--- config.mk ---
export PLATFORM = ihp-sg13g2
export DESIGN_NAME = scmp_dly_engine
export DESIGN_NICKNAME = d
export VERILOG_FILES = /design/src/rtl/scmp_dly_engine.sv
export SDC_FILE = /design/constraint.sdc
export NUM_CORES = 1
export LEC_CHECK = 0
export BUFFER_PORTS_ARGS = -buffer_cell sg13g2_buf_2
export CAP_MARGIN = 20
export CELL_PAD_IN_SITES_DETAIL_PLACEMENT = 1
export CELL_PAD_IN_SITES_GLOBAL_PLACEMENT = 1
export CORE_ASPECT_RATIO = 1.25
export CORE_UTILIZATION = 45
export CTS_BUF_LIST = sg13g2_buf_8
export CTS_CLUSTER_DIAMETER = 120
export DETAILED_ROUTE_END_ITERATION = 6
export HOLD_SLACK_MARGIN = 0.12
export PLACE_DENSITY_LB_ADDON = 0.12
export SKIP_CTS_REPAIR_TIMING = 1
export SLEW_MARGIN = 30
export SYNTH_ARGS = -nofsm -noshare
export SYNTH_HDL_FRONTEND = slang
export SYNTH_SLANG_ARGS = --single-unit
--- constraint.sdc ---
create_clock -name clk -period 2.3 [get_ports clk]
set_clock_uncertainty 0.1 [all_clocks]
set_input_delay 0.345 -clock clk [delete_from_list [all_inputs] [get_ports clk]]
set_output_delay 0.345 -clock clk [all_outputs]
set_load 0.03 [all_outputs]
--- src/rtl/scmp_dly_engine.sv ---
// SC/MP DLY instruction engine: loads the architected microcycle delay, counts it
// down through a clocks-per-microcycle prescaler, then returns AC=0xFF with a done pulse.
module scmp_dly_engine #(
  parameter int CLKS_PER_UCYC = 4,
  parameter int CNT_W         = 18
) (
  input  logic       clk,
  input  logic       rst_n,
  input  logic       start,
  input  logic [7:0] ac_i,
  input  logic [7:0] disp_i,
  input  logic       stall,
  input  logic       abort,
  output logic       busy,
  output logic       done,
  output logic [7:0] ac_o,
  output logic       ac_we
);

  localparam int PRE_W = (CLKS_PER_UCYC > 1) ? $clog2(CLKS_PER_UCYC) : 1;
  localparam logic [PRE_W-1:0] PRE_RLD = PRE_W'(CLKS_PER_UCYC - 1);

  typedef enum logic [1:0] {
    IDLE  = 2'd0,
    COUNT = 2'd1,
    DONE  = 2'd2
  } state_t;

  state_t           state, state_nxt;
  logic [CNT_W-1:0] cnt, cnt_nxt;
  logic [PRE_W-1:0] pre, pre_nxt;

  // 13 + 2*ac + 514*disp, built from shifts so the full 131593 maximum fits in CNT_W.
  function automatic logic [CNT_W-1:0] dly_count(input logic [7:0] ac, input logic [7:0] disp);
    logic [CNT_W-1:0] a;
    logic [CNT_W-1:0] d;
    a = CNT_W'(ac);
    d = CNT_W'(disp);
    return CNT_W'(13) + (a << 1) + (d << 9) + (d << 1);
  endfunction

  always_ff @(posedge clk or negedge rst_n) begin
    if (!rst_n) begin
      state <= IDLE;
      cnt   <= '0;
      pre   <= '0;
    end else begin
      state <= state_nxt;
      cnt   <= cnt_nxt;
      pre   <= pre_nxt;
    end
  end

  always_comb begin
    state_nxt = state;
    cnt_nxt   = cnt;
    pre_nxt   = pre;
    if (abort) begin
      state_nxt = IDLE;
      cnt_nxt   = '0;
      pre_nxt   = '0;
    end else begin
      case (state)
        IDLE: begin
          if (start) begin
            cnt_nxt   = dly_count(ac_i, disp_i);
            pre_nxt   = PRE_RLD;
            state_nxt = COUNT;
          end
        end
        COUNT: begin
          // A stalled bus freezes the whole count, prescaler included.
          if (!stall) begin
            if (pre == '0) begin
              pre_nxt = PRE_RLD;
              cnt_nxt = cnt - CNT_W'(1);
              if (cnt == CNT_W'(1)) state_nxt = DONE;
            end else begin
              pre_nxt = pre - PRE_W'(1);
            end
          end
        end
        DONE:    state_nxt = IDLE;
        default: state_nxt = IDLE;
      endcase
    end
  end

  assign busy  = (state != IDLE);
  assign done  = (state == DONE);
  assign ac_o  = {8{done}};
  assign ac_we = done;

endmodule
# --- Word level (Yosys, flattened, before mapping) ---
# Cells that the tools add are included.
totals:
  reg_bits: 22
  latchBits: 0
  ramBits: 0
  romBits: 0
  inputBits: 21
  n_memories: 0
classes:
  add_sub_neg: 5
  n_mul: 0
  div_mod_pow: 0
  magnitude_cmp: 0
  n_eq_ne: 7
  shift: 0
  n_mux: 16
  bitwise_logic: 0
  reduce_logical: 7
ops:
  columns: ["cell", "count"]
  rows:
  - ["$mux W18", 4]
  - ["$pmux W18 S2", 1]
  - ["$add A10 B17 Y18", 1]
  - ["$add A18 B9 Y18", 1]
  - ["$eq A18 B1 Y1 const B", 1]
  - ["$mux W2", 9]
  - ["$sub A18 B1 Y18 const B", 1]
  - ["$ne A3 B3 Y1 const B", 4]
  - ["$add A4 B9 Y10 const A", 1]
  - ["$pmux W2 S2", 2]
  - ["$reduce_and A4 Y1", 2]
  - ["$logic_not A2 Y1", 2]
  - ["$reduce_and A3 Y1", 1]
  - ["$reduce_bool A3 Y1", 1]
  - ["$eq A2 B1 Y1 const B", 1]
  - ["$eq A2 B2 Y1 const B", 1]
  - ["$reduce_bool A2 Y1", 1]
  - ["$sub A2 B1 Y2 const B", 1]

# --- Logic depth before layout (Yosys ltp) ---
# Gate-level depths: netlist of run 1.
logic_depth:
  depth_word: 6
  depth_mapped: 10

# --- Worst setup path after synthesis of run 1 ---
# Ideal clock, no wire load.
synth_path:
  kind: "input port to flip-flop"
  start: "input port disp_i[5]"
  end: "register cnt[12]"
  arrival_ps: 1530
  required_ps: 2078
  path_slack_ps: 548
  path_stages: 8
  cell_sequence: "buf_8 -> xor2_1 -> mux2_1 -> o21ai_1 -> and4_2 -> o21ai_1 -> or4_2 -> nand3_1"
synth_via:
  elab_chain_cells: 4
synth_lines:
  columns: ["element", "line_no", "source"]
  rows:
  - ["start, declared", "11", "input logic [7:0] disp_i,"]
  - ["$add A18 B9 Y18", "39", "return CNT_W'(13) + (a << 1) + (d << 9) + (d << 1);"]
  - ["$mux W18", "65", "if (start) begin"]
  - ["$pmux W18 S2", "63", "case (state)"]
  - ["$mux W18", "58", "if (abort) begin"]
  - ["end signal, assigned", "49", "cnt <= cnt_nxt;"]
  - ["end, declared", "30", "logic [CNT_W-1:0] cnt, cnt_nxt;"]
# Every way passes these cells. The select of a mux whose other input is x is not followed.
# A chain may end at the register's enable or synchronous reset.

# --- Final worst setup path of run 1 ---
layout_path:
  start: "input port disp_i[0]"
  end: "register cnt[14]"
layout_via:
  elab_chain_cells: 5
layout_lines:
  columns: ["element", "line_no"]
  rows:
  - ["$add A10 B17 Y18", "39"]
  - ["$add A18 B9 Y18 *", "39"]
  - ["$mux W18 *", "65"]
  - ["$pmux W18 S2 *", "63"]
  - ["$mux W18 *", "58"]
# Every way passes the cells marked *; elsewhere a longest branch is shown, timed or not. The select of a mux whose other input is x is not followed.

==> results of run 1 <==
==> through the flow <==
stage	hold WS (ps)	instances	instance area [µm²]	total power (µW)	util [%]
after global placement	197	320	3980	886	49.6
after global routing	226	327	4100	1210	51.2
final	212	327	4100	1150	51.2
after floorplan	180	295	3810	813	-
after detailed placement	202	320	3980	891	49.6
after CTS	212	327	4100	1160	51.2
==> power groups by stage <==
stage	clock network (µW)	registers (µW)	logic, µW
2_1_floorplan	0	597	216
3_5_place_dp	0	604	287
3_3_place_gp	0	603	282
4_1_cts	269	599	289
6_report	262	600	287
5_1_grt	286	604	324
==> metal layers <==
| layer | part of all wire (%) | up-vias | global-route usage [%] |
|---|---|---|---|
| Metal1 | - | 1130 | - |
| Metal4 | 3.8 | 0 | 0 |
| Metal5 | 0 | - | 0 |
| Metal3 | 38 | 55 | 8.99 |
| Metal2 | 59 | 980 | 19.8 |
==> worst reg2reg max path, stage delays in order, from the launching register on <==
cell      delay [ps]
dfrbpq_1         220
nand2b_1         170
a21oi_1          220
nor2_1           140
nor2b_1          280
buf_1            210
o21ai_1           70
a22oi_1          100
nand3_1           70
==> layout make-up <==
| class | instances | area (µm²) |
|---|---|---|
| timing repair buffer | 47 | 397 |
| fill | 599 | 3920 |
| multi-input combinational | 240 | 2440 |
| clock inverter | 2 | 10.9 |
| sequential | 22 | 1080 |
| inverter | 11 | 59.9 |
| clock buffer | 5 | 118 |
==> flip-flops by register name (all words and copies together), names as in the netlist <==
name   flops
state      2
pre        2
cnt       18
==> cell families after synthesis <==
| logic type | share of synthesized area [%] |
|---|---|
| multiplexers | 1.43 |
| XOR/XNOR | 8.01 |
| AO/OA/AOI/OAI | 21.9 |
| flip-flops | 28.3 |
| AND/OR/NAND/NOR | 32.7 |
| buffers and inverters | 7.58 |
==> worst paths after layout <==
path,startpoint,slack (ps),to,cells past startpoint
hold / removal,cnt[3],210,cnt[3],2
hold reg to reg,cnt[3],210,cnt[3],2
setup reg to reg,state[0],590,cnt[13],8
min in group asynchronous,rst_n,350,state[1],1
setup / recovery,disp_i[0],330,cnt[14],9
max in group asynchronous,rst_n,1450,cnt[3],2
==> cell usage in the layout, fill, tap and decap left out <==
cell,n
a21o_1,7
a21oi_1,14
a221oi_1,6
a22oi_1,13
and2_1,10
and3_1,2
and4_1,2
and4_2,2
buf_1,16
buf_2,31
buf_8,5
dfrbpq_1,22
inv_1,13
mux2_1,3
nand2_1,18
nand2b_1,8
nand3_1,19
nand3b_1,2
nand4_1,4
nor2_1,25
nor2b_1,9
nor3_1,10
nor4_1,6
nor4_2,1
o21ai_1,43
or2_1,7
or3_1,1
or4_1,4
or4_2,3
xnor2_1,14
xor2_1,7
==> summary.md, run 1 <==
| Metric | Value |
|---|---|
| Int Power | 850 µW |
| Clock transition at path regs | 30 ps |
| Metal3 wire len | 3030 µm |
| HPWL Detailed | 6540 µm |
| Syn Area/Cell | 12.9 µm² |
| Status | completed |
| Yosys cell types | 32 |
| WL final | 8040 µm |
| GRT Total Usage | 6.86% |
| Least-Margin Pin Slew | 400 ps |
| Slew HR | 84.0% |
| Number of global-route vias before repair | 2,100 |
| H-Tree Depth | 2 |
| Top cells by count, synth | 43 x o21ai_1, 25 x nor2_1, 22 x dfrbpq_1 |
| Area growth from synthesis to layout | 7.82% |
| Area leader, netlist | dfrbpq_1 |
| CP startpoint kind | input pin |
| RSZ-0062 raised after global routing | false |
| Final Hold Vio Count | 0 |
| Reg power frac | 52.2% |
| Period minus WS final | 1970 ps |
| Maxcap violations | 0 |
| Synthesized netlist cell count | 295 |
| Drt wl/cell | 24.6 µm |
| Main synth FF type | dfrbpq_1 |
| Worst path bufs/invs | 2 |
| Vias per std cell | 6.62 |
| Synth top area cells | dfrbpq_1 28%, o21ai_1 10%, xnor2_1 5.3%, nor2_1 4.8%, nand3_1 4.5% |
| Most numerous cell in the Yosys netlist | o21ai_1 |
| Total core area | 0.00802 mm² |
| PwrDens | 280 mW/mm² |
| CP Cell Sequence | buf_2 > and2_1 > a22oi_1 > nand3_1 > and4_2 > nor4_2 > buf_1 > or4_1 > nand3_1 |
| Metal2 WL | 4700 µm |
| FMAX | 508 MHz |
| CTS Buf Count | 5 |
| Clock Latency Late Sink | 140 ps |
| Syn Nets | 316 |
| Mapped cell area | 0.00381 mm² |
| Register bit total from synthesis | 22 |
| Nets@finish | 348 |
| GRT overflow | 0 |
| Max-fanout violation count | 0 |
| Finish-stage setup viols | 0 |
| Clock power frac | 22.8% |
| Fraction of layout cells with a size suffix above 1 | 12.8% |
| Slew Viols, Final | 0 |
| P_sw | 300 µW |
| Setup CP Type | input pin to register |
| # rows | 26 |
| CTS tree | built |
| Switching Fraction | 26.1% |
| Leakage | 0.229 µW |
| # DRC | 0 |
| Peak VDD IR | 2.99 mV |
| Metal4 WL post-DR | 309 µm |
| Global-route wire length before repair | 12,900 µm |
| Final WS setup | 333 ps |
| Die ar. | 0.0162 mm² |
| Hold WC Path Type | register to register |
| IO Port Bufs | 31 |
| Routed vias | 2,165 |
| Sequential fraction of the synthesis area | 28.3% |
| Cell repeated most along the worst path | nand3_1 |
| Initial antenna violation count | 0 |
| Max incr delay on CP | 310 ps |
| Post-synth top area share | 28.3% |
| Root Driver | buf_8 |
| Die extent in x | 117 µm |
| DR iter-0 viols | 114 |
| Crit-path max FO | 8 |
| Taps Inserted | 0 |
| DP Worst Slack | 178 ps |
| TNS Setup | 0 ps |
| Delay-heaviest family, CP | simple AND/OR/NAND/NOR gates |
| Die Y | 138 µm |
| Ant diodes | 0 |
| CP endpoint kind | register |
| Routed Antenna Nets | 0 |
| WP data arrival | 1890 ps |
| Crit share post-route | 85.5% |
| Starting Density | 47.5% |
| CTS sink cnt | 22 |
| CP max stage cell | nor4_2 |
| Combinational share of power | 25.0% |
| Ys Warns | 1 |
| Req. time, crit path | 2220 ps |
| Pin count of the biggest net entering global routing | 9 |
| Clock Path Buffers | 2 |
| Final RePlAce weighted congestion | 0.467 |
| DRT Pass-1 Iters | 4 |
| Top Ports | 32 |
Note: power is estimated with default switching activity, not from simulation.
==> inputs of run 2 (changes only) <==
Settings changed: CORE_UTILIZATION 45 to 42, SKIP_LAST_GASP from default to 1.
Clock period 2.3 ns to 1.7 ns, I/O delays scaled along.
==> summary.md, run 2 (synthesis results as in run 1) <==
| Metric | Value |
|---|---|
| GRT overflow | 0 (unchanged) |
| Die ar. | 0.0170 mm² (was 0.0162 mm²) |
| Slew Viols, Final | 0 (unchanged) |
| Vias per std cell | 6.26 (was 6.62) |
| PwrDens | 365 mW/mm² (was 280 mW/mm²) |
| CTS Buf Count | 5 (unchanged) |
| Metal2 WL | 5100 µm (was 4700 µm) |
| Taps Inserted | 0 (unchanged) |
| Top reg by flops | cnt (unchanged) |
| Setup CP Type | input pin to register (unchanged) |
| Die extent in x | 120 µm (was 117 µm) |
| R2R Setup Slk | 180 ps (was 590 ps) |
| R2r startpoint | cnt[2] (was state[0]) |
| Finish-stage setup viols | 0 (unchanged) |
| Crit-path max FO | 7 (was 8) |
| Max FFs per register | 18 (unchanged) |
| Nets@finish | 379 (was 348) |
| Period minus WS final | 1570 ps |
| DR iter-0 viols | 145 (was 114) |
| Max-fanout violation count | 0 (unchanged) |
| Clock Path Buffers | 2 (unchanged) |
| Starting Density | 44.1% (was 47.5%) |
| RSZ-0062 raised after global routing | false (unchanged) |
| FMAX | 637 MHz |
| RR Endpoint | cnt[11] (was cnt[13]) |
| CTS sink cnt | 22 (unchanged) |
| Critical Path Sink | cnt[11] (was cnt[14]) |
| # rows | 27 (was 26) |
| Metal3 wire len | 3050 µm (was 3030 µm) |
| Status | completed (unchanged) |
| HPWL Detailed | 7200 µm (was 6540 µm) |
| Top Ports | 32 (unchanged) |
| CP startpoint kind | input pin (unchanged) |
| Clock transition at path regs | 30 ps (about the same) |
| Fraction of layout cells with a size suffix above 1 | 13.4% (was 12.8%) |
| Fillcell total | 658 (was 599) |
| Uppermost routed layer | Metal5 (was Metal4) |
| Slew HR | 85.3% (was 84.0%) |
| Hold WC Path Type | input pin to register (was register to register) |
| Maxcap violations | 0 (unchanged) |
| Metal4 WL post-DR | 407 µm (was 309 µm) |
| Leakage | 0.249 µW (was 0.229 µW) |
| Area growth from synthesis to layout | 14.3% (was 7.82%) |
| WL final | 8580 µm (was 8040 µm) |
| Biggest regs | cnt: 18 flops, pre: 2 flops, state: 2 flops (unchanged) |
| Total core area | 0.00862 mm² (was 0.00802 mm²) |
| Global-route wire length before repair | 14,200 µm (was 12,900 µm) |
| Least-Margin Pin Slew | 368 ps (was 400 ps) |
| Power Total | 1590 µW (was 1150 µW) |
| Ant diodes | 0 (unchanged) |
| # DRC | 0 (unchanged) |
| Most frequent cells in the layout | 43 x o21ai_1, 43 x buf_1, 34 x buf_2 (was 43 x o21ai_1, 31 x buf_2, 25 x nor2_1) |
| CP endpoint kind | register (unchanged) |
| Req. time, crit path | 1620 ps (was 2220 ps) |
| H-Tree Depth | 2 (unchanged) |
| GRT Total Usage | 7.25% (was 6.86%) |
| Final RePlAce weighted congestion | 0.482 (was 0.467) |
| Number of global-route vias before repair | 2,354 (was 2,100) |
| Routed vias | 2,241 (was 2,165) |
| Peak VDD IR | 3.25 mV (was 2.99 mV) |
| Pin count of the biggest net entering global routing | 9 (unchanged) |
| DRT Pass-1 Iters | 4 (unchanged) |
| Root Driver | buf_8 (unchanged) |
| CTS tree | built (unchanged) |
| Initial antenna violation count | 0 (unchanged) |
| Clock Latency Late Sink | 140 ps (about the same) |
| Drt wl/cell | 24.0 µm (was 24.6 µm) |
| Routed Antenna Nets | 0 (unchanged) |
| IO Port Bufs | 31 (unchanged) |
| WP data arrival | 1490 ps (was 1890 ps) |
| Core Util, Final | 50.5% (was 51.2%) |
| Die Y | 141 µm (was 138 µm) |
| Crit share post-route | 92.3% |
| Worst Reg-to-Reg Cells | 8 (unchanged) |
| Final Hold Vio Count | 0 (unchanged) |
| Worst Setup SP | disp_i[2] (was disp_i[0]) |
[run 2: cell type report]
type / instances / area (µm²) / share of cell area (%)
Timing Repair Buffer: 78 / 635 / 14.6
Sequential cell: 22 / 1080 / 24.8
Multi-Input combinational cell: 240 / 2450 / 56.3
Clock buffer: 5 / 118 / 2.71
Inverter: 11 / 59.9 / 1.38
Clock inverter: 2 / 10.9 / 0.250
[run 2: how the worst min path moves through the flow]
stage / start / end / cells after the start
after floorplan: cnt[4] / cnt[4] / 2
after global placement: pre[1] / pre[1] / 2
after detailed placement: cnt[2] / cnt[2] / 2
after CTS: abort / pre[1] / 2
after global routing: abort / pre[1] / 2
final: abort / pre[1] / 2
[run 2: critical path: stages]
cell and delay [ps]:
buf_2 60, or4_1 210, o21ai_1 90, nand3_1 150, and4_2 150, nor4_2 130, buf_2 130, buf_1 120
or4_1 110, nand3_1 70
[run 2: routing by layer]
layer	vias up	global-route usage, %
Metal1	1197	-
Metal2	990	20.4
Metal3	52	9.42
Metal4	2	0.552
Metal5	-	0
[run 2: power by group]
group | switching, µW | total [µW] | internal (µW)
combinational | 248 | 421 | 172
clock | 136 | 357 | 220
sequential | 35.1 | 813 | 778
[run 2: through the flow]
stage	setup slack, ps	hold WS [ps]	area, µm²	TNS [ps]	instances
floorplan	38.0	180	3810	0	295
global placement	0.206	204	4210	0	351
detailed placement	-54.5	207	4210	-67.0	351
CTS	94.3	188	4340	0	358
global route	2.30	191	4350	0	358
finish	130	192	4350	0	358
